This run uses the ASAP7 PDK with modified .lib files. The gates' delay, capacitance and power values were changed, so the results differ from those of the original ASAP7. The other PDK files (.lef, .gds, wire RC) are unchanged.

## config.mk

```make
export PLATFORM = asap7
export DESIGN_NAME = cc_reg_fifo_flat
export DESIGN_NICKNAME = d
export VERILOG_FILES = /design/src/rtl/cc_reg_fifo_pkg.sv /design/src/rtl/cc_reg_fifo_if.sv /design/src/rtl/cc_fifo_ptr.sv /design/src/rtl/cc_reg_fifo.sv /design/src/flat_wrapper.sv
export SDC_FILE = /design/constraint.sdc
export NUM_CORES = 1
export LEC_CHECK = 0
export ABC_AREA = 0
export BUFFER_PORTS_ARGS = -buffer_cell BUFx2_ASAP7_75t_R
export CAP_MARGIN = 15
export CORE_MARGIN = 3
export CORE_UTILIZATION = 58
export CORNER = TC
export CTS_CLUSTER_SIZE = 16
export DETAILED_ROUTE_END_ITERATION = 16
export PLACE_DENSITY = 0.86
export SLEW_MARGIN = 5
export SYNTH_ARGS = -nofsm -noshare
export SYNTH_HDL_FRONTEND = slang
export SYNTH_SLANG_ARGS = --single-unit
export TC_NLDM_LIB_FILES = /design/modified/asap7sc7p5t_AO_RVT_TT_nldm_211120.lib /design/modified/asap7sc7p5t_INVBUF_RVT_TT_nldm_220122.lib /design/modified/asap7sc7p5t_OA_RVT_TT_nldm_211120.lib /design/modified/asap7sc7p5t_SIMPLE_RVT_TT_nldm_211120.lib /design/modified/asap7sc7p5t_SEQ_RVT_TT_nldm_220123.lib
```

## constraint.sdc

```tcl
# times in ps, capacitances in fF
create_clock -name clk -period 185 [get_ports clk]
set_input_delay 9.25 -clock clk [delete_from_list [all_inputs] [get_ports clk]]
set_output_delay 9.25 -clock clk [all_outputs]
set_load 1 [all_outputs]
```

## src/rtl/cc_reg_fifo_pkg.sv

```systemverilog
// Shared definitions for the register-based FIFO: sizing helper used by the
// interface, the pointer sub-module and the top.
package cc_reg_fifo_pkg;

    // Number of bits needed to encode values 0 .. value-1.
    function automatic int unsigned clog2(input int unsigned value);
        int unsigned result;
        result = 0;
        while ((64'd1 << result) < 64'(value)) begin
            result = result + 1;
        end
        return result;
    endfunction

endpackage

```

## src/rtl/cc_reg_fifo_if.sv

```systemverilog
// Producer/consumer bus of the register FIFO. The master side issues
// writes, reads and flush; the slave side (the FIFO) returns data and status.
interface cc_reg_fifo_if
    import cc_reg_fifo_pkg::*;
#(
    parameter int WIDTH = 8,
    parameter int DEPTH = 4
);
    localparam int CW = clog2(DEPTH + 1);

    logic             flush;
    logic             wr_en;
    logic [WIDTH-1:0] wr_data;
    logic             full;
    logic             rd_en;
    logic [WIDTH-1:0] rd_data;
    logic             rd_valid;
    logic             empty;
    logic [CW-1:0]    count;
    logic             almost_full;
    logic             overflow;
    logic             underflow;

    modport master (
        output flush, wr_en, wr_data, rd_en,
        input  full, rd_data, rd_valid, empty, count, almost_full, overflow, underflow
    );

    modport slave (
        input  flush, wr_en, wr_data, rd_en,
        output full, rd_data, rd_valid, empty, count, almost_full, overflow, underflow
    );
endinterface

```

## src/rtl/cc_fifo_ptr.sv

```systemverilog
// Wrap-around index into the FIFO storage; DEPTH need not be a power of two,
// so the wrap is an explicit compare against the last slot.
module cc_fifo_ptr
    import cc_reg_fifo_pkg::*;
#(
    parameter int DEPTH = 4
) (
    input  logic                      clk,
    input  logic                      reset,
    input  logic                      clear,
    input  logic                      inc,
    output logic [clog2(DEPTH)-1:0]   ptr
);
    localparam int PW = clog2(DEPTH);

    // Advance on inc, returning to slot 0 after slot DEPTH-1.
    always_ff @(posedge clk or posedge reset) begin
        if (reset) begin
            ptr <= '0;
        end else if (clear) begin
            ptr <= '0;
        end else if (inc) begin
            ptr <= (ptr == PW'(DEPTH - 1)) ? '0 : ptr + PW'(1);
        end
    end
endmodule

```

## src/rtl/cc_reg_fifo.sv

```systemverilog
// Single-clock register FIFO with full/empty/count, almost-full threshold,
// sticky overflow/underflow, synchronous flush and FWFT or registered read.
// All status outputs come from registered state; wr_en/rd_en only steer
// the next-state logic.
module cc_reg_fifo
    import cc_reg_fifo_pkg::*;
#(
    parameter int WIDTH    = 8,
    parameter int DEPTH    = 4,
    parameter int AF_LEVEL = DEPTH - 1,
    parameter int FWFT     = 1
) (
    input logic          clk,
    input logic          reset,
    cc_reg_fifo_if.slave bus
);
    localparam int CW = clog2(DEPTH + 1);
    localparam int PW = clog2(DEPTH);

    reg   [WIDTH-1:0] mem [0:DEPTH-1];
    logic [PW-1:0]    wr_ptr;
    logic [PW-1:0]    rd_ptr;
    logic [CW-1:0]    count;
    logic             overflow;
    logic             underflow;
    logic             empty;
    logic             full;
    logic             wr_accept;
    logic             rd_accept;
    logic [WIDTH-1:0] rd_data;
    logic             rd_valid;

    assign empty     = (count == '0);
    assign full      = (count == CW'(DEPTH));
    // Flush swallows any request issued in the same cycle.
    assign wr_accept = !bus.flush && bus.wr_en && !full;
    assign rd_accept = !bus.flush && bus.rd_en && !empty;

    cc_fifo_ptr #(.DEPTH(DEPTH)) u_wr_ptr (
        .clk   (clk),
        .reset (reset),
        .clear (bus.flush),
        .inc   (wr_accept),
        .ptr   (wr_ptr)
    );

    cc_fifo_ptr #(.DEPTH(DEPTH)) u_rd_ptr (
        .clk   (clk),
        .reset (reset),
        .clear (bus.flush),
        .inc   (rd_accept),
        .ptr   (rd_ptr)
    );

    // Storage is intentionally not reset; only accepted writes touch it.
    always_ff @(posedge clk) begin
        if (wr_accept) begin
            mem[wr_ptr] <= bus.wr_data;
        end
    end

    // Occupancy: simultaneous accepted read and write leave it unchanged.
    always_ff @(posedge clk or posedge reset) begin
        if (reset) begin
            count <= '0;
        end else if (bus.flush) begin
            count <= '0;
        end else if (wr_accept && !rd_accept) begin
            count <= count + CW'(1);
        end else if (rd_accept && !wr_accept) begin
            count <= count - CW'(1);
        end
    end

    // Sticky error flags, cleared only by reset or flush.
    always_ff @(posedge clk or posedge reset) begin
        if (reset) begin
            overflow  <= 1'b0;
            underflow <= 1'b0;
        end else if (bus.flush) begin
            overflow  <= 1'b0;
            underflow <= 1'b0;
        end else begin
            if (bus.wr_en && full) begin
                overflow <= 1'b1;
            end
            if (bus.rd_en && empty) begin
                underflow <= 1'b1;
            end
        end
    end

    if (FWFT != 0) begin : g_fwft
        // Head entry is presented directly; zero when there is nothing to show.
        assign rd_data  = empty ? '0 : mem[rd_ptr];
        assign rd_valid = !empty;
    end else begin : g_registered
        // Capture the head entry on an accepted read and pulse rd_valid once.
        always_ff @(posedge clk or posedge reset) begin
            if (reset) begin
                rd_data  <= '0;
                rd_valid <= 1'b0;
            end else if (bus.flush) begin
                rd_data  <= '0;
                rd_valid <= 1'b0;
            end else begin
                rd_valid <= rd_accept;
                if (rd_accept) begin
                    rd_data <= mem[rd_ptr];
                end
            end
        end
    end

    assign bus.full        = full;
    assign bus.empty       = empty;
    assign bus.count       = count;
    assign bus.almost_full = (count >= CW'(AF_LEVEL));
    assign bus.overflow    = overflow;
    assign bus.underflow   = underflow;
    assign bus.rd_data     = rd_data;
    assign bus.rd_valid    = rd_valid;
endmodule

```

## src/flat_wrapper.sv

```systemverilog
// flat-port wrapper written by rule: the top's interface ports become plain ports
module cc_reg_fifo_flat import cc_reg_fifo_pkg::*;
#(
    parameter int WIDTH    = 8,
    parameter int DEPTH    = 4,
    parameter int AF_LEVEL = DEPTH - 1,
    parameter int FWFT     = 1
)
  (clk, reset, bus_flush, bus_wr_en, bus_wr_data, bus_rd_en, bus_full, bus_rd_data, bus_rd_valid, bus_empty, bus_count, bus_almost_full, bus_overflow, bus_underflow);
  cc_reg_fifo_if #(.WIDTH(WIDTH), .DEPTH(DEPTH)) bus_i ();
  input logic clk;
  input logic reset;
  input wire logic [$bits(bus_i.flush)-1:0] bus_flush;
  input wire logic [$bits(bus_i.wr_en)-1:0] bus_wr_en;
  input wire logic [$bits(bus_i.wr_data)-1:0] bus_wr_data;
  input wire logic [$bits(bus_i.rd_en)-1:0] bus_rd_en;
  output wire logic [$bits(bus_i.full)-1:0] bus_full;
  output wire logic [$bits(bus_i.rd_data)-1:0] bus_rd_data;
  output wire logic [$bits(bus_i.rd_valid)-1:0] bus_rd_valid;
  output wire logic [$bits(bus_i.empty)-1:0] bus_empty;
  output wire logic [$bits(bus_i.count)-1:0] bus_count;
  output wire logic [$bits(bus_i.almost_full)-1:0] bus_almost_full;
  output wire logic [$bits(bus_i.overflow)-1:0] bus_overflow;
  output wire logic [$bits(bus_i.underflow)-1:0] bus_underflow;
  assign bus_i.flush = bus_flush;
  assign bus_i.wr_en = bus_wr_en;
  assign bus_i.wr_data = bus_wr_data;
  assign bus_i.rd_en = bus_rd_en;
  assign bus_full = bus_i.full;
  assign bus_rd_data = bus_i.rd_data;
  assign bus_rd_valid = bus_i.rd_valid;
  assign bus_empty = bus_i.empty;
  assign bus_count = bus_i.count;
  assign bus_almost_full = bus_i.almost_full;
  assign bus_overflow = bus_i.overflow;
  assign bus_underflow = bus_i.underflow;
  cc_reg_fifo #(.WIDTH(WIDTH), .DEPTH(DEPTH), .AF_LEVEL(AF_LEVEL), .FWFT(FWFT)) u_core (.clk(clk), .reset(reset), .bus(bus_i));
endmodule
```

## asap7_excerpts/config.mk

```make
# From asap7/config.mk (excerpt)
# A value set with ?= is a default, which the design's own settings replace.
export DONT_USE_CELLS          = *x1p*_ASAP7* *xp*_ASAP7*
export DONT_USE_CELLS          += SDF* ICG*
export PLACE_DENSITY ?= 0.60
export MIN_ROUTING_LAYER       ?= M2
export MIN_CLK_ROUTING_LAYER   ?= M4
export MAX_ROUTING_LAYER       ?= M7
```

## asap7_excerpts/tech.lef

```lef
# From asap7/lef/asap7_tech_1x_201209.lef (excerpt)
LAYER M2
  TYPE ROUTING ;
  DIRECTION HORIZONTAL ;
  WIDTH 0.018 ;
  PITCH 0.045 0.036 ;
END M2
LAYER M3
  TYPE ROUTING ;
  DIRECTION VERTICAL ;
  PITCH 0.036 ;
  WIDTH 0.018 ;
END M3
LAYER M4
  TYPE ROUTING ;
  DIRECTION HORIZONTAL ;
  PITCH 0.048 ;
  WIDTH 0.024 ;
END M4
LAYER M5
  TYPE ROUTING ;
  DIRECTION VERTICAL ;
  PITCH 0.048 ;
  WIDTH 0.024 ;
END M5
LAYER M6
  TYPE ROUTING ;
  DIRECTION HORIZONTAL ;
  PITCH 0.064 ;
  WIDTH 0.032 ;
END M6
LAYER M7
  TYPE ROUTING ;
  DIRECTION VERTICAL ;
  PITCH 0.064 ;
  WIDTH 0.032 ;
  TYPE ROUTING ;
  DIRECTION VERTICAL ;
END M7
# From asap7/lef/asap7sc7p5t_28_R_1x_220121a.lef (excerpt)
SITE asap7sc7p5t
  CLASS CORE ;
  SIZE 0.054 BY 0.270 ;
END asap7sc7p5t
```

## asap7_excerpts/setRC.tcl

```tcl
# From asap7/setRC.tcl (excerpt)
# kohm/um and fF/um, for estimates until the routed wires are extracted.
set_layer_rc -layer M2 -resistance 4.62311E-02 -capacitance 1.84542E-01
set_layer_rc -layer M3 -resistance 3.63251E-02 -capacitance 1.53955E-01
set_layer_rc -layer M4 -resistance 2.03083E-02 -capacitance 1.89434E-01
set_layer_rc -layer M5 -resistance 1.93005E-02 -capacitance 1.71593E-01
set_layer_rc -layer M6 -resistance 1.18619E-02 -capacitance 1.76146E-01
set_layer_rc -layer M7 -resistance 1.25311E-02 -capacitance 1.47030E-01
set_wire_rc -signal -resistance 3.23151E-02 -capacitance 1.73323E-01
set_wire_rc -clock -resistance 5.13971E-02 -capacitance 1.44549E-01
```

## asap7_excerpts/modified/cells.lib

```liberty
/* modified .lib (not the original values) */
/* Excerpt of the modified library that the flow read. Cells: for some kinds of gate, the type with
   the most instances after synthesis of the first run. It also covers part of the worst setup path
   after synthesis of the first run. Some of that path's arcs have their delay table, with only the
   index points near the path's slews and loads. Of an arc's conditions, only those that set its
   delay on the path are kept. Further tables are examples, with their first few index points only.
   All files have the units and conditions of the first. Everything else is left out. */
/* /design/modified/asap7sc7p5t_AO_RVT_TT_nldm_211120.lib (modified) */
library (asap7sc7p5t_AO_RVT_TT_nldm_211120) {
  delay_model : table_lookup;
  capacitive_load_unit (1,ff);
  leakage_power_unit : "1pW";
  time_unit : "1ps";
  voltage_unit : "1V";
  nom_voltage : 0.7;
  lu_table_template (delay_template_7x7_x1) {
    variable_1 : input_net_transition;
    variable_2 : total_output_net_capacitance;
  }
  cell (AO211x2_ASAP7_75t_R) {
    area : 0.23328;
    pin (Y) {
      direction : output;
      function : "(A1 * A2) + (B) + (C)";
      max_capacitance : 92.16;
      timing () {
        related_pin : "A2";
        timing_sense : positive_unate;
        timing_type : combinational;
        cell_fall (delay_template_7x7_x1) {
          index_1 ("10, 20");
          index_2 ("2.88, 5.76, 11.52");
          values ( \
            "20.6697, 24.7926, 32.0476", \
            "22.2414, 26.3683, 33.621" \
          );
        }
      }
    }
    pin (A1) {
      direction : input;
      capacitance : 1.3027;
      rise_capacitance : 1.2812;
      fall_capacitance : 1.3027;
    }
    pin (A2) {
      direction : input;
      capacitance : 1.22744;
      rise_capacitance : 1.2165;
      fall_capacitance : 1.22744;
    }
    pin (B) {
      direction : input;
      capacitance : 1.18099;
      rise_capacitance : 1.16127;
      fall_capacitance : 1.18099;
    }
    pin (C) {
      direction : input;
      capacitance : 1.23821;
      rise_capacitance : 1.23821;
      fall_capacitance : 1.23559;
    }
  }
  cell (AO21x1_ASAP7_75t_R) {
    area : 0.08748;
    leakage_power () {
      value : 143.173;
    }
    pin (Y) {
      direction : output;
      function : "(A1 * A2) + (B)";
      max_capacitance : 46.08;
    }
    pin (A1) {
      direction : input;
      capacitance : 0.800676;
      rise_capacitance : 0.800676;
      fall_capacitance : 0.78837;
    }
    pin (A2) {
      direction : input;
      capacitance : 0.820829;
      rise_capacitance : 0.820829;
      fall_capacitance : 0.820238;
    }
    pin (B) {
      direction : input;
      capacitance : 0.821861;
      rise_capacitance : 0.812894;
      fall_capacitance : 0.821861;
    }
  }
}
/* /design/modified/asap7sc7p5t_INVBUF_RVT_TT_nldm_220122.lib (modified) */
library (asap7sc7p5t_INVBUF_RVT_TT_nldm_211120) {
  lu_table_template (delay_template_7x7_x1) {
    variable_1 : input_net_transition;
    variable_2 : total_output_net_capacitance;
  }
  cell (BUFx2_ASAP7_75t_R) {
    area : 0.0729;
    leakage_power () {
      value : 293.316;
    }
    pin (Y) {
      direction : output;
      function : "A";
      max_capacitance : 92.16;
    }
    pin (A) {
      direction : input;
      capacitance : 0.715934;
      rise_capacitance : 0.715934;
      fall_capacitance : 0.715868;
    }
  }
  cell (BUFx4f_ASAP7_75t_R) {
    area : 0.11664;
    pin (Y) {
      direction : output;
      function : "A";
      max_capacitance : 184.32;
      timing () {
        related_pin : "A";
        timing_sense : positive_unate;
        timing_type : combinational;
        cell_fall (delay_template_7x7_x1) {
          index_1 ("20, 40");
          index_2 ("5.76, 11.52, 23.04");
          values ( \
            "15.3051, 18.3776, 24.0678", \
            "19.0471, 22.1777, 27.9131" \
          );
        }
      }
    }
    pin (A) {
      direction : input;
      capacitance : 1.34561;
      rise_capacitance : 1.34561;
      fall_capacitance : 1.34502;
    }
  }
  cell (INVx1_ASAP7_75t_R) {
    area : 0.04374;
    leakage_power () {
      value : 82.3657;
    }
    pin (Y) {
      direction : output;
      function : "!A";
      max_capacitance : 46.08;
      timing () {
        related_pin : "A";
        timing_sense : negative_unate;
        timing_type : combinational;
        cell_rise (delay_template_7x7_x1) {
          index_1 ("5, 10");
          index_2 ("0.72, 1.44, 2.88");
          values ( \
            "4.21336, 6.00316, 9.50105", \
            "5.30661, 7.0857, 10.5609" \
          );
        }
      }
    }
    pin (A) {
      direction : input;
      capacitance : 0.650924;
      rise_capacitance : 0.650924;
      fall_capacitance : 0.650629;
    }
  }
}
/* /design/modified/asap7sc7p5t_OA_RVT_TT_nldm_211120.lib (modified) */
library (asap7sc7p5t_OA_RVT_TT_nldm_211120) {
  lu_table_template (delay_template_7x7_x1) {
    variable_1 : input_net_transition;
    variable_2 : total_output_net_capacitance;
  }
  power_lut_template (power_template_7x7_x1) {
    variable_1 : input_transition_time;
    variable_2 : total_output_net_capacitance;
  }
  cell (OA21x2_ASAP7_75t_R) {
    area : 0.10206;
    leakage_power () {
      value : 248.951;
    }
    pin (Y) {
      direction : output;
      function : "(A1 * B) + (A2 * B)";
      max_capacitance : 92.16;
      timing () {
        related_pin : "B";
        timing_sense : positive_unate;
        timing_type : combinational;
        when : "(A1 * !A2)";
        cell_rise (delay_template_7x7_x1) {
          index_1 ("10, 20");
          index_2 ("1.44, 2.88, 5.76");
          values ( \
            "21.3375, 24.7562, 30.7017", \
            "23.4661, 26.8793, 32.814" \
          );
        }
      }
      internal_power () {
        related_pin : "B";
        when : "(!A1 * A2)";
        rise_power (power_template_7x7_x1) {
          index_1 ("5, 10");
          index_2 ("1.44, 2.88");
          values ( \
            "0.111561, 0.116952", \
            "0.109182, 0.114411" \
          );
        }
      }
    }
    pin (A1) {
      direction : input;
      capacitance : 0.787651;
      rise_capacitance : 0.776946;
      fall_capacitance : 0.787651;
    }
    pin (A2) {
      direction : input;
      capacitance : 0.830545;
      rise_capacitance : 0.829172;
      fall_capacitance : 0.830545;
    }
    pin (B) {
      direction : input;
      capacitance : 0.813169;
      rise_capacitance : 0.813169;
      fall_capacitance : 0.802458;
    }
  }
}
/* /design/modified/asap7sc7p5t_SIMPLE_RVT_TT_nldm_211120.lib (modified) */
library (asap7sc7p5t_SIMPLE_RVT_TT_nldm_211120) {
  lu_table_template (delay_template_7x7_x1) {
    variable_1 : input_net_transition;
    variable_2 : total_output_net_capacitance;
  }
  power_lut_template (power_template_7x7_x1) {
    variable_1 : input_transition_time;
    variable_2 : total_output_net_capacitance;
  }
  cell (AND2x4_ASAP7_75t_R) {
    area : 0.1458;
    pin (Y) {
      direction : output;
      function : "(A * B)";
      max_capacitance : 184.32;
      timing () {
        related_pin : "B";
        timing_sense : positive_unate;
        timing_type : combinational;
        cell_fall (delay_template_7x7_x1) {
          index_1 ("20, 40");
          index_2 ("2.88, 5.76");
          values ( \
            "22.6419, 25.5783", \
            "28.7143, 31.7116" \
          );
        }
      }
    }
    pin (A) {
      direction : input;
      capacitance : 1.08419;
      rise_capacitance : 1.08419;
      fall_capacitance : 1.06015;
    }
    pin (B) {
      direction : input;
      capacitance : 1.0456;
      rise_capacitance : 1.04458;
      fall_capacitance : 1.0456;
    }
  }
  cell (AND3x1_ASAP7_75t_R) {
    area : 0.08748;
    leakage_power () {
      value : 184.391;
    }
    pin (Y) {
      direction : output;
      function : "(A * B * C)";
      max_capacitance : 46.08;
      internal_power () {
        related_pin : "C";
        rise_power (power_template_7x7_x1) {
          index_1 ("5, 10");
          index_2 ("0.72, 1.44, 2.88");
          values ( \
            "0.0951883, 0.0993406, 0.103803", \
            "0.0920581, 0.0960201, 0.10051" \
          );
        }
      }
    }
    pin (A) {
      direction : input;
      capacitance : 0.62514;
      rise_capacitance : 0.624448;
      fall_capacitance : 0.62514;
    }
    pin (B) {
      direction : input;
      capacitance : 0.586196;
      rise_capacitance : 0.586196;
      fall_capacitance : 0.573567;
    }
    pin (C) {
      direction : input;
      capacitance : 0.585427;
      rise_capacitance : 0.585427;
      fall_capacitance : 0.571634;
    }
  }
  cell (NAND2x1_ASAP7_75t_R) {
    area : 0.08748;
    leakage_power () {
      value : 182.471;
    }
    pin (Y) {
      direction : output;
      function : "(!A) + (!B)";
      max_capacitance : 46.08;
      timing () {
        related_pin : "B";
        timing_sense : negative_unate;
        timing_type : combinational;
        cell_rise (delay_template_7x7_x1) {
          index_1 ("10, 20");
          index_2 ("0.72, 1.44, 2.88");
          values ( \
            "9.55228, 12.3785, 17.8998", \
            "12.5099, 15.7731, 21.2924" \
          );
        }
      }
    }
    pin (A) {
      direction : input;
      capacitance : 0.950576;
      rise_capacitance : 0.950576;
      fall_capacitance : 0.915812;
    }
    pin (B) {
      direction : input;
      capacitance : 0.950718;
      rise_capacitance : 0.949289;
      fall_capacitance : 0.950718;
    }
  }
  cell (NOR2x2_ASAP7_75t_R) {
    area : 0.1458;
    leakage_power () {
      value : 311.839;
    }
    pin (Y) {
      direction : output;
      function : "(!A * !B)";
      max_capacitance : 92.16;
      timing () {
        related_pin : "A";
        timing_sense : negative_unate;
        timing_type : combinational;
        cell_rise (delay_template_7x7_x1) {
          index_1 ("5, 10");
          index_2 ("1.44, 2.88");
          values ( \
            "7.82253, 10.2217", \
            "9.07348, 11.4882" \
          );
        }
      }
    }
    pin (A) {
      direction : input;
      capacitance : 2.08525;
      rise_capacitance : 2.01165;
      fall_capacitance : 2.08525;
    }
    pin (B) {
      direction : input;
      capacitance : 2.2149;
      rise_capacitance : 2.2149;
      fall_capacitance : 2.207;
    }
  }
  cell (OR3x1_ASAP7_75t_R) {
    area : 0.08748;
    leakage_power () {
      value : 163.986;
    }
    pin (Y) {
      direction : output;
      function : "(A) + (B) + (C)";
      max_capacitance : 46.08;
      timing () {
        related_pin : "A";
        timing_sense : positive_unate;
        timing_type : combinational;
        cell_rise (delay_template_7x7_x1) {
          index_1 ("5, 10, 20");
          index_2 ("0.72, 1.44, 2.88");
          values ( \
            "10.9099, 13.4193, 18.1882", \
            "12.2839, 14.7886, 19.565", \
            "14.6414, 17.1522, 21.9339" \
          );
        }
      }
    }
    pin (A) {
      direction : input;
      capacitance : 0.834028;
      rise_capacitance : 0.834028;
      fall_capacitance : 0.831071;
    }
    pin (B) {
      direction : input;
      capacitance : 0.779817;
      rise_capacitance : 0.763858;
      fall_capacitance : 0.779817;
    }
    pin (C) {
      direction : input;
      capacitance : 0.780221;
      rise_capacitance : 0.762772;
      fall_capacitance : 0.780221;
    }
  }
  cell (TIEHIx1_ASAP7_75t_R) {
    area : 0.04374;
    leakage_power () {
      value : 1.88519;
    }
    pin (H) {
      direction : output;
      function : "1";
    }
  }
  cell (XNOR2x1_ASAP7_75t_R) {
    area : 0.17496;
    leakage_power () {
      value : 513.489;
    }
    pin (Y) {
      direction : output;
      function : "(A * B) + (!A * !B)";
      max_capacitance : 46.08;
      timing () {
        related_pin : "A";
        timing_sense : positive_unate;
        timing_type : combinational;
        when : "B";
        cell_rise (delay_template_7x7_x1) {
          index_1 ("5, 10, 20");
          index_2 ("0.72, 1.44");
          values ( \
            "12.961, 14.4221", \
            "13.9263, 15.3231", \
            "16.0312, 17.4211" \
          );
        }
      }
    }
    pin (A) {
      direction : input;
      capacitance : 1.80828;
      rise_capacitance : 1.76877;
      fall_capacitance : 1.80828;
    }
    pin (B) {
      direction : input;
      capacitance : 1.80446;
      rise_capacitance : 1.79147;
      fall_capacitance : 1.80446;
    }
  }
}
/* /design/modified/asap7sc7p5t_SEQ_RVT_TT_nldm_220123.lib (modified) */
library (asap7sc7p5t_SEQ_RVT_TT_nldm_220123) {
  lu_table_template (delay_template_7x7) {
    variable_1 : input_net_transition;
    variable_2 : total_output_net_capacitance;
  }
  power_lut_template (passive_power_template_7x1) {
    variable_1 : input_transition_time;
  }
  cell (DFFASRHQNx1_ASAP7_75t_R) {
    area : 0.37908;
    pin (QN) {
      direction : output;
      function : "IQN";
      max_capacitance : 46.08;
      timing () {
        related_pin : "CLK";
        timing_sense : non_unate;
        timing_type : rising_edge;
        cell_fall (delay_template_7x7) {
          index_1 ("5, 10");
          index_2 ("5.76, 11.52");
          values ( \
            "41.9356, 53.1752", \
            "42.8347, 54.0769" \
          );
        }
      }
    }
    pin (CLK) {
      direction : input;
      capacitance : 0.55085;
      rise_capacitance : 0.55085;
      fall_capacitance : 0.548704;
    }
    pin (D) {
      direction : input;
      capacitance : 0.668398;
      rise_capacitance : 0.668398;
      fall_capacitance : 0.664918;
    }
    pin (RESETN) {
      direction : input;
      capacitance : 0.88035;
      rise_capacitance : 0.88035;
      fall_capacitance : 0.877416;
    }
    pin (SETN) {
      direction : input;
      capacitance : 1.28455;
      rise_capacitance : 1.28192;
      fall_capacitance : 1.28455;
    }
    ff (IQN,IQNN) {
      clear : "!SETN";
      clocked_on : "CLK";
      next_state : "!D";
      preset : "!RESETN";
    }
  }
  cell (DFFHQNx1_ASAP7_75t_R) {
    area : 0.2916;
    leakage_power () {
      value : 539.882;
    }
    pin (QN) {
      direction : output;
      function : "IQN";
      max_capacitance : 46.08;
    }
    pin (CLK) {
      direction : input;
      capacitance : 0.564936;
      rise_capacitance : 0.564616;
      fall_capacitance : 0.564936;
      internal_power () {
        when : "(!D * !QN)";
        fall_power (passive_power_template_7x1) {
          index_1 ("5, 10, 20");
          values ( \
            "0.510715, 0.50766, 0.50241" \
          );
        }
      }
    }
    pin (D) {
      direction : input;
      capacitance : 0.664998;
      rise_capacitance : 0.664998;
      fall_capacitance : 0.66129;
    }
    ff (IQN,IQNN) {
      clocked_on : "CLK";
      next_state : "!D";
    }
  }
}
```

(results with the modified .lib)
# Cells and area after synthesis of the first run, for the excerpt's cell types
[synth_cells_by_type]
columns = ["lib_cell", "count", "area_um2"]
rows = [
  ["INVx1", 35, 1.531],
  ["DFFHQNx1", 32, 9.331],
  ["AND3x1", 26, 2.274],
  ["NAND2x1", 25, 2.187],
  ["OA21x2", 24, 2.449],
  ["AO21x1", 22, 1.925],
  ["OR3x1", 16, 1.400],
  ["DFFASRHQNx1", 9, 3.412],
  ["BUFx2", 6, 0.437],
  ["BUFx4f", 2, 0.233],
  ["AO211x2", 1, 0.233],
  ["XNOR2x1", 1, 0.175],
  ["AND2x4", 1, 0.146],
  ["NOR2x2", 1, 0.146],
  ["TIEHIx1", 1, 0.044],
  ["other types (13)", 41, 4.505],
  ["total", 243, 30.428],
]

# Slew, load and delay along the worst setup path after synthesis of the first run
# No wires, ideal clock.
[synth_path_start]
path_type = "flip-flop to flip-flop"
launch_clk_at_ps = 0.0
[synth_arcs]
columns = ["lib_cell", "pins", "edges", "in_slew_ps", "output_load_fF", "cell_delay_ps", "out_arrival_ps"]
rows = [
  ["DFFASRHQNx1", "CLK->QN", "rise->fall", 0.0, 6.50, 42.5, 42.5],
  ["AND2x4", "B->Y", "fall->fall", 31.7, 4.54, 27.9, 70.4],
  ["AO211x2", "A2->Y", "fall->fall", 12.4, 7.05, 26.8, 97.2],
  ["BUFx4f", "A->Y", "fall->fall", 21.0, 8.55, 17.0, 114.2],
  ["NAND2x1", "B->Y", "fall->rise", 11.2, 0.81, 10.3, 124.4],
  ["OA21x2", "B->Y", "rise->rise", 14.4, 0.66, 20.4, 144.9],
]
[synth_path_end]
t_arrival_ps = 144.9
required_ps = 176.1
slack_ps = 31.2

(results with the modified .lib)
==> impl_metrics.toml, run 1 <==
[run_status]
status = "finished, final reports clean"

[clocking]
clk_path_buf_depth = 2
clk_pin_slew_ps = 26
cts_buffers = 5
clkSinkCount = 41
htreeDepth = 2
root_buffer = "BUFx2"
cts_tree = "done"
insertion_delay_ps = 34

[sta]
rsz0062_at_grt = "yes"
fmax_mhz = 5480
worst_slew_pin_slew_ps = 59.6
setup_viol = 0
relSlewSlack_pct = 81.4
setup_ws_ps = 2.37
period_needed_ps = 183
slew_violations = 0
finalClockSkew_ps = 3.21
period_share_pct = 98.7
hold_viol_final = 0

[floorplanning]
die_x_um = 13.2
core_sq_um = 48.5
dieHeight_um = 13.2
rows = 25
start_util_pct = 62.8
io_pins = 30
die_area_sq_um = 175

[worst_hold_path]
hp-start = "bus_flush"
min_to = "u_core.bus.count[1]$_DFFE_PP0P_"
holdPathStages = 4
min_path_type = "primary input to flip-flop"

[place]
place_ws_ps = 22.4
io_buffers = 29
dp_hpwl_um = 477
place_congestion = 0.532
placed_cells = 325

[synthesis]
yosys_warnings = 1
avgSynthCellArea_sq_um = 0.125
yosysSeqAreaShare_pct = 41.9
syn_area_sq_um = 30.4
synth.distinct_cells = 28
ys_ff_latch = 41
synthCells = 243

[global_route]
grt_use_total_pct = 4.36
grt.busiest_layer = "M2"
gr-usage-m4_pct = 1.78
grt_pass1_vias = 1924
grtUsagem3_pct = 8.31
grt_pass1_wl_um = 987
overflow = 0
m2_usage_pct = 9.53
grt_start_max_net_pins = 21

[worst_setup_path]
r2r-start = "u_core.bus.count[1]$_DFFE_PP0P_"
cp_max_fo = 17
crit_slowest_cell = "DFFASRHQNx1"
cp_top_family = "compound AO/OA/AOI/OAI gates"
path_cells = "BUFx6f, NAND2x1, OA211x2, OA21x2, BUFx2"
critPathKind = "flip-flop to output port"
worstPathBufferInverterCount = 2
end_kind = "output port"
r2r_setup_slack_ps = 18
required_ps = 176
max_stage_delay_ps = 40
crit_path_start_kind = "flip-flop"
critPathArrivalTime_ps = 173
reg2regPathDepth = 5
timing.rr.end = "u_core.mem[3][5]$_DFFE_PP_"

[finish]
fin_nets = 312
mostFrequentLayoutCells = "46 x BUFx2, 35 x INVx1, 32 x DFFHQNx1, 25 x AND3x1, 25 x NAND2x1"
final_common_cell = "BUFx2"
area_delta_synth_final_pct = 18.2
final_cells = 350
diodes = 0
drive_gt1_share_pct = 40.0

[detailed_routing]
first_iter_violations = 81
vias_per_cell = 6.54
routed_wl_um = 635
vias = 2288
routedWlPerCell_um = 1.81
final_antenna_net_count = 0
drc = 0
firstDrtPassIters = 2

[power_and_ir_drop]
p_leak_nw = 58.9
p_per_area_nw_per_um2 = 19900
ir_drop_mv = 3.87

[run]
cap_violations = 0
## where the power goes
| part | internal (mW) | switching [mW] |
|---|---|---|
| registers | 0.315 | 0.0341 |
| logic | 0.0892 | 0.125 |
| clock network | 0.0467 | 0.104 |
## kinds of logic (layout without fill, tap and decap cells)
logic type	after synthesis	in the layout	synth area share, %
compound gates	70	70	24.0
xor+xnor	2	2	1.10
flops	41	41	41.9
simple gates	78	78	23.2
buf+inv	51	100	9.63
other cells	1	9	0.144
## layout make-up
| type | count | area [sq um] |
|---|---|---|
| flip-flops and latches | 41 | 12.7 |
| repair buffers | 54 | 4.18 |
| well taps | 50 | 1.46 |
| inverters | 38 | 1.74 |
| tie cells | 9 | 0.394 |
| multi-input cells | 150 | 14.7 |
| fillers | 259 | 12.5 |
| clock inverters | 2 | 0.190 |
| clock buffers | 6 | 0.539 |
## per-layer routing
metal  share of wire, %  wire, um
M7                    0         0
M6                    0         0
M5                  5.2        33
M4                   11        71
M3                   49       308
M2                   35       221
## flip-flops by register name, indices dropped and copies added (netlist names)
signal and cells:
u_core.mem 32, u_core.bus.count 3, u_core.u_rd_ptr.ptr 2, u_core.u_wr_ptr.ptr 2, u_core.bus.overflow 1, u_core.bus.underflow 1
## synthesized netlist by cell type
cell type / number / area [sq um]
DFFHQNx1: 32 / 9.33
INVx1: 35 / 1.53
OR3x1: 16 / 1.40
AND2x4: 1 / 0.146
AO211x2: 1 / 0.233
NOR2x2: 1 / 0.146
AOI21x1: 2 / 0.233
XNOR2x1: 1 / 0.175
AND4x1: 1 / 0.102
NOR2x1: 1 / 0.0875
BUFx3: 3 / 0.262
BUFx6f: 2 / 0.292
OA211x2: 18 / 2.10
NAND2x1: 25 / 2.19
XNOR2x2: 1 / 0.160
TIEHIx1: 1 / 0.0437
AND3x1: 26 / 2.27
DFFASRHQNx1: 9 / 3.41
NAND2x2: 2 / 0.292
AND2x2: 5 / 0.437
OAI21x1: 1 / 0.117
AO21x2: 1 / 0.102
AOI22x1: 1 / 0.146
BUFx4f: 2 / 0.233
OA21x2: 24 / 2.45
AO21x1: 22 / 1.92
INVx2: 3 / 0.175
BUFx2: 6 / 0.437
## tightest hold or removal path, delay by kind of cell
kind | cells | cell delay (ps)
AO/OA/AOI/OAI | 1 | 5
buffers and inverters | 3 | 31
## worst max path at each step
stage,startpoint,depth (start not counted),to
after detailed placement,u_core.bus.count[1]$_DFFE_PP0P_,4,u_core.mem[3][2]$_DFFE_PP_
after floorplan,u_core.bus.count[1]$_DFFE_PP0P_,5,u_core.mem[3][5]$_DFFE_PP_
after CTS,u_core.u_rd_ptr.ptr[0]$_DFFE_PP0P_,5,bus_rd_data[7]
after global placement,u_core.bus.count[1]$_DFFE_PP0P_,4,u_core.mem[3][5]$_DFFE_PP_
after global routing,u_core.u_rd_ptr.ptr[0]$_DFFE_PP0P_,5,bus_rd_data[3]
final,u_core.u_rd_ptr.ptr[0]$_DFFE_PP0P_,5,bus_rd_data[0]
## metrics by stage
stage               utilization [%]  total power, mW  hold WS [ps]  setup TNS, ps  instance area, sq um
floorplan                         -            0.525          7.39              0                  30.8
global placement               69.8            0.560          23.0              0                  33.8
detailed placement             69.8            0.563          23.0              0                  33.8
CTS                            73.2            0.711          1.67              0                  35.5
global route                   74.2            0.736          1.68          -16.2                  36.0
finish                         74.2            0.714          2.68              0                  36.0
## repair_timing
action | 4_1_cts | 5_1_grt
gates resized for setup | 4 | 2
gates cloned | 0 | 0
endpoints found under the hold margin | 19 | 0
endpoints found under the setup margin | 8 | 8
hold buffers | 12 | 0
setup buffers | 0 | 5
No activity file was read; power rests on OpenSTA's default activity.
==> inputs of run 2 (changes only) <==
--- a/config.mk
+++ b/config.mk
@@ -8,12 +8,14 @@
 export ABC_AREA = 0
 export BUFFER_PORTS_ARGS = -buffer_cell BUFx2_ASAP7_75t_R
 export CAP_MARGIN = 15
+export CELL_PAD_IN_SITES_DETAIL_PLACEMENT = 2
+export CELL_PAD_IN_SITES_GLOBAL_PLACEMENT = 2
 export CORE_MARGIN = 3
-export CORE_UTILIZATION = 58
+export CORE_UTILIZATION = 37
 export CORNER = TC
 export CTS_CLUSTER_SIZE = 16
 export DETAILED_ROUTE_END_ITERATION = 16
-export PLACE_DENSITY = 0.86
+export PLACE_DENSITY = 0.85
 export SLEW_MARGIN = 5
 export SYNTH_ARGS = -nofsm -noshare
 export SYNTH_HDL_FRONTEND = slang
(results with the modified .lib)
==> run 2 against run 1 <==
Net effect: the flow now finishes with violations (negative setup slack); total power up 2.0%; via count is essentially flat; clock skew is 1.4 ps higher; register-to-register slack got worse by 3 ps; design area up 3.2%; flip-flop and latch count did not move; critical path depth increased by 1; combinational power up 5%; critical path type unchanged.
==> impl_metrics.toml, run 2 (same netlist as run 1, synthesis figures left out) <==
[clocking]
cts_tree = "done"
clk_path_buf_depth = 2
cts_buffers = 5
root_buffer = "BUFx2"
htreeDepth = 2
clkSinkCount = 41
clk_pin_slew_ps = 28
insertion_delay_ps = 35

[sta]
slew_violations = 0
worst_slew_pin_slew_ps = 59.5
relSlewSlack_pct = 81.4
fmax_mhz = 5400
period_needed_ps = 185
rsz0062_at_grt = "yes"
hold_viol_final = 0
setup_viol = 1
period_share_pct = 100
setup_ws_ps = -0.0907
finalClockSkew_ps = 4.63

[place]
io_buffers = 29
place_congestion = 0.531
placed_cells = 339
dp_hpwl_um = 554
place_ws_ps = 20.6

[finish]
mostFrequentLayoutCells = "45 x BUFx2, 35 x INVx1, 32 x DFFHQNx1, 25 x AND3x1, 24 x OA21x2"
fin_nets = 318
largest_register_ffs = 32
max_flop_register = "u_core.mem"
largestRegisters = "u_core.mem x32, u_core.bus.count x3"
final_cells = 370
drive_gt1_share_pct = 41.8
diodes = 0
final_common_cell = "BUFx2"
area_delta_synth_final_pct = 21.9

[global_route]
overflow = 0
m2_usage_pct = 8.48
grt_use_total_pct = 3.82
grt_start_max_net_pins = 21
grt_pass1_wl_mm = 1.12
grtUsagem3_pct = 7.69
gr-usage-m4_pct = 1.02
grt_pass1_vias = 2157
grt.busiest_layer = "M2"

[worst_setup_path]
max_stage_delay_ps = 39
cp_max_fo = 5
path_cells = "BUFx6f, BUFx6f, NAND2x1, OA211x2, OA21x2, BUFx2"
crit_start = "u_core.u_rd_ptr.ptr[0]$_DFFE_PP0P_"
cp_top_family = "compound AO/OA/AOI/OAI gates"
crit_path_frequent_cell = "BUFx6f"
critPathArrivalTime_ps = 176
crit_path_start_kind = "flip-flop"
worstPathBufferInverterCount = 3
end_kind = "output port"
required_ps = 176
critPathKind = "flip-flop to output port"
crit_slowest_cell = "DFFASRHQNx1"
r2r-start = "u_core.bus.count[1]$_DFFE_PP0P_"

[power_and_ir_drop]
p_leak_nw = 61.6
ir_drop_mv = 3.65
finalPower_uw = 728
pwr-share-comb_pct = 30.9
p_int_uw = 455
power.share.clock_pct = 21.1
p_per_area_nw_per_um2 = 19600
p_switching_uw = 273
p_seq_share_pct = 48.0
switching_share_pct = 37.5

[floorplanning]
dieHeight_um = 15.1
die_area_sq_um = 227
die_x_um = 15.1
io_pins = 30
rows = 32
core_sq_um = 77.9
start_util_pct = 39.1

[detailed_routing]
vias_per_cell = 6.19
drc = 0
routedWlPerCell_um = 2.10
first_iter_violations = 47
vias = 2289
routed_wl_um = 778
firstDrtPassIters = 3
final_antenna_net_count = 0

[worst_hold_path]
min_path_type = "primary input to async pin"

[run_status]
status = "finished with violations"
violations = "negative setup slack"

[run]
cap_violations = 0
-- run 2: changes by cell type in the layout (fill, tap and decap cells not counted) --
cell | previous run | this run
NAND2x2 | 2 | 4
BUFx6f | 1 | 3
BUFx3 | 12 | 15
BUFx2 | 46 | 45
INVx3 | 1 | 2
INVx2 | 2 | 3
NAND2x1 | 25 | 23
-- run 2: path summary, 6_finish.rpt --
check | depth (start not counted) | slack [ps] | end
worst max register to register | 6 | 14 | u_core.mem[0][0]$_DFFE_PP_
worst min register to register | 2 | 37 | u_core.mem[1][1]$_DFFE_PP_
min in group clk | 3 | 8 | u_core.mem[3][0]$_DFFE_PP_
worst min-delay path | 4 | 7 | u_core.bus.count[1]$_DFFE_PP0P_
max in group asynchronous | 4 | 164 | u_core.u_wr_ptr.ptr[0]$_DFFE_PP0P_
worst max-delay path | 6 | -0.09 | bus_rd_data[2]
-- run 2: worst reg2reg max path, stage delays in order (launching register included) --
cell	delay, ps
DFFASRHQNx1	44
BUFx3	15
AND2x4	21
AOI21x1	8
BUFx3	20
NAND2x2	36
AO21x1	19
-- run 2: repair_timing --
action	4_1_cts	5_1_grt
setup buffers	0	6
gates cloned	0	4
setup endpoints to repair	8	8
resized for setup	6	9
pin swaps	0	6
endpoints found under the hold margin	19	1
hold buffers	12	1
-- run 2: routing by layer --
metal  wire [um]  vias to the layer above
M7             0                        -
M6             0                        0
M5            33                        0
M4            44                       29
M3           387                       91
M2           313                     1244
M1             -                      925
-- run 2: layout make-up --
class                   instances  area [sq um]
inverters                      38          1.74
well taps                      64          1.87
repair buffers                 58          4.67
tie cells                       9         0.394
multi-input cells             150          14.8
clock inverters                 2         0.190
repair inverters                2         0.131
clock buffers                   6         0.539
fillers                       557          40.8
flip-flops and latches         41          12.7
-- run 2: power groups by stage --
stage               combinational, mW  clock (mW)  sequential [mW]
finish                          0.225       0.154            0.350
global route                    0.239       0.164            0.354
CTS                             0.215       0.156            0.350
detailed placement              0.209           0            0.359
global placement                0.206           0            0.357
floorplan                       0.171           0            0.354
-- run 2: stage by stage --
step | cell area, sq um | util (%) | hold slack, ps | TNS, ps
3_5_place_dp | 34.2 | 43.9 | 23.5 | 0
2_1_floorplan | 30.8 | - | 7.39 | 0
4_1_cts | 35.9 | 46.1 | 0.561 | 0
5_1_grt | 37.1 | 47.6 | 6.18 | -32.4
3_3_place_gp | 34.2 | 43.9 | 22.8 | 0
6_report | 37.1 | 47.6 | 7.00 | -0.0907
==> inputs of run 3 (changes only) <==
--- a/config.mk
+++ b/config.mk
@@ -10,11 +10,12 @@
 export CAP_MARGIN = 15
 export CELL_PAD_IN_SITES_DETAIL_PLACEMENT = 2
 export CELL_PAD_IN_SITES_GLOBAL_PLACEMENT = 2
-export CORE_MARGIN = 3
+export CORE_MARGIN = 1
 export CORE_UTILIZATION = 37
 export CORNER = TC
 export CTS_CLUSTER_SIZE = 16
 export DETAILED_ROUTE_END_ITERATION = 16
+export GPL_ROUTABILITY_DRIVEN = 0
 export PLACE_DENSITY = 0.85
 export SLEW_MARGIN = 5
 export SYNTH_ARGS = -nofsm -noshare
==> constraint.sdc (replaced) <==
# times in ps, capacitances in fF
create_clock -name clk -period 185 [get_ports clk]
set_input_delay 9.25 -clock clk [delete_from_list [all_inputs] [get_ports clk]]
set_output_delay 9.25 -clock clk [all_outputs]
set_load 0.5 [all_outputs]
(results with the modified .lib)
==> run 3 against run 2 <==
Net effect: the flow still finishes with violations (negative setup slack); die area fell by 46%; critical path depth did not move; clock skew fell by 0.80 ps; worst hold slack got worse by 5.7 ps; critical endpoint is now bus_rd_data[0]; highest routed layer unchanged.
==> impl_metrics.toml, run 3 (same netlist as run 1, synthesis figures left out) <==
[worst_setup_path]
critPathKind = "flip-flop to output port"
path_cells = "BUFx3, BUFx6f, NAND2x2, OA211x2, OA21x2, BUFx3"
cp_max_fo = 8
r2r_setup_slack_ps = 16
required_ps = 176
critPathArrivalTime_ps = 176
crit_cells = 6
max_stage_delay_ps = 34
reg2regPathDepth = 6
crit_slowest_cell = "DFFASRHQNx1"
r2r-start = "u_core.bus.count[0]$_DFFE_PP0P_"
end_kind = "output port"
crit_path_frequent_cell = "BUFx3"
crit_path_start_kind = "flip-flop"
worstPathBufferInverterCount = 3
cp_top_family = "compound AO/OA/AOI/OAI gates"
timing.rr.end = "u_core.mem[2][4]$_DFFE_PP_"

[detailed_routing]
final_antenna_net_count = 0
firstDrtPassIters = 3
vias_per_cell = 6.26
vias = 2330
first_iter_violations = 49
routedWlPerCell_um = 1.98
routed_wl_um = 736
drc = 0

[finish]
final_common_cell = "BUFx2"
largestRegisters = "u_core.mem x32, u_core.bus.count x3"
final_cells = 372
fill_cells = 553
diodes = 0
fin_nets = 318
largest_register_ffs = 32
drive_gt1_share_pct = 42.5
mostFrequentLayoutCells = "44 x BUFx2, 35 x INVx1, 32 x DFFHQNx1, 25 x AND3x1, 24 x OA21x2"
max_flop_register = "u_core.mem"
area_delta_synth_final_pct = 22.7

[power_and_ir_drop]
p_per_area_nw_per_um2 = 19500
p_leak_nw = 61.9
ir_drop_mv = 3.30

[global_route]
overflow = 0
grt_use_total_pct = 7.25
grt_start_max_net_pins = 21
grt_pass1_vias = 2321
grt_pass1_wl_mm = 1.13

[floorplanning]
dieHeight_um = 11.1
die_x_um = 11.1
start_util_pct = 37.9
rows = 33
die_area_sq_um = 123
core_sq_um = 80.4
io_pins = 30

[sta]
rsz0062_at_grt = "yes"
finalClockSkew_ps = 3.83
fmax_mhz = 5400
worst_slew_pin_slew_ps = 68.2
hold_viol_final = 0
setup_ws_ps = -0.262
setup_viol = 1
relSlewSlack_pct = 78.7
slew_violations = 0
period_share_pct = 100
period_needed_ps = 185
whs_ps = 1.28

[worst_hold_path]
hp-start = "bus_flush"
min_path_type = "primary input to flip-flop"
min_to = "u_core.bus.count[1]$_DFFE_PP0P_"
holdPathStages = 4

[clocking]
cts_buffers = 5
cts_tree = "done"
clk_path_buf_depth = 2
insertion_delay_ps = 36
clkSinkCount = 41
htreeDepth = 2
root_buffer = "BUFx2"
clk_pin_slew_ps = 28

[place]
place_ws_ps = 22.3
dp_hpwl_um = 492
io_buffers = 29
placed_cells = 344

[run]
cap_violations = 0

[run_status]
status = "finished with violations"
violations = "negative setup slack"
==> run 3: cell types whose count changed in the layout (fill, tap and decap cells not counted), sizes merged <==
cell	previous run	this run
INV	42	41
BUF	64	65
==> run 3: through the flow <==
| step | TNS [ps] | total power, mW | util, % | instance area [sq um] |
|---|---|---|---|---|
| 5_1_grt | -19.7 | 0.758 | 46.5 | 37.3 |
| 4_1_cts | 0 | 0.720 | 45.3 | 36.4 |
| 3_5_place_dp | 0 | 0.562 | 43.0 | 34.6 |
| 2_1_floorplan | 0 | 0.523 | - | 30.8 |
| 3_3_place_gp | 0 | 0.558 | 43.0 | 34.6 |
| 6_report | -0.262 | 0.730 | 46.5 | 37.3 |
==> run 3: cell type report <==
type / instances / area [sq um] / share of cell area (%)
multi-input combinational: 150 / 15.0 / 40.1
timing repair buffer: 59 / 4.77 / 12.8
sequential: 41 / 12.7 / 34.1
inverter: 38 / 1.75 / 4.69
clock buffer: 6 / 0.539 / 1.45
tap: 66 / 1.92 / 5.16
timing repair inverter: 1 / 0.0583 / 0.156
clock inverter: 2 / 0.190 / 0.508
tie: 9 / 0.394 / 1.05
==> run 3: timing repair <==
action / CTS / global route
pin swaps: 0 / 6
cloned: 0 / 2
endpoints found under the hold margin: 19 / 0
setup endpoints to repair: 8 / 8
hold buffers: 12 / 0
gates resized for setup: 7 / 11
setup buffers: 1 / 5
==> run 3: worst max-delay path by stage <==
stage,from,endpoint
floorplan,u_core.bus.count[1]$_DFFE_PP0P_,u_core.mem[3][5]$_DFFE_PP_
global placement,u_core.bus.count[0]$_DFFE_PP0P_,u_core.mem[3][3]$_DFFE_PP_
detailed placement,u_core.bus.count[0]$_DFFE_PP0P_,u_core.mem[2][4]$_DFFE_PP_
CTS,u_core.u_rd_ptr.ptr[0]$_DFFE_PP0P_,bus_rd_data[0]
global route,u_core.u_rd_ptr.ptr[0]$_DFFE_PP0P_,bus_rd_data[0]
finish,u_core.u_rd_ptr.ptr[0]$_DFFE_PP0P_,bus_rd_data[0]
==> run 3: routing by layer <==
metal / wire length [um] / global-route usage, % / vias up
M6: 0 / 0 / 0
M4: 36 / 2.10 / 17
M5: 15 / 1.74 / 0
M3: 374 / 15.4 / 73
M7: 0 / 0 / -
M1: - / - / 923
M2: 310 / 15.8 / 1317
==> run 3: worst register-to-register path, stage by stage (launching register included) <==
cell and delay (ps):
DFFASRHQNx1 35, BUFx3 15, AND2x4 23, AO21x1 31, BUFx3 19, OR3x1 26, OA21x2 17
==> run 3: where the power goes <==
part	internal, mW	total (mW)	switching (mW)
Sequential	0.315	0.351	0.0361
Combinational	0.0956	0.222	0.126
Clock	0.0468	0.157	0.110
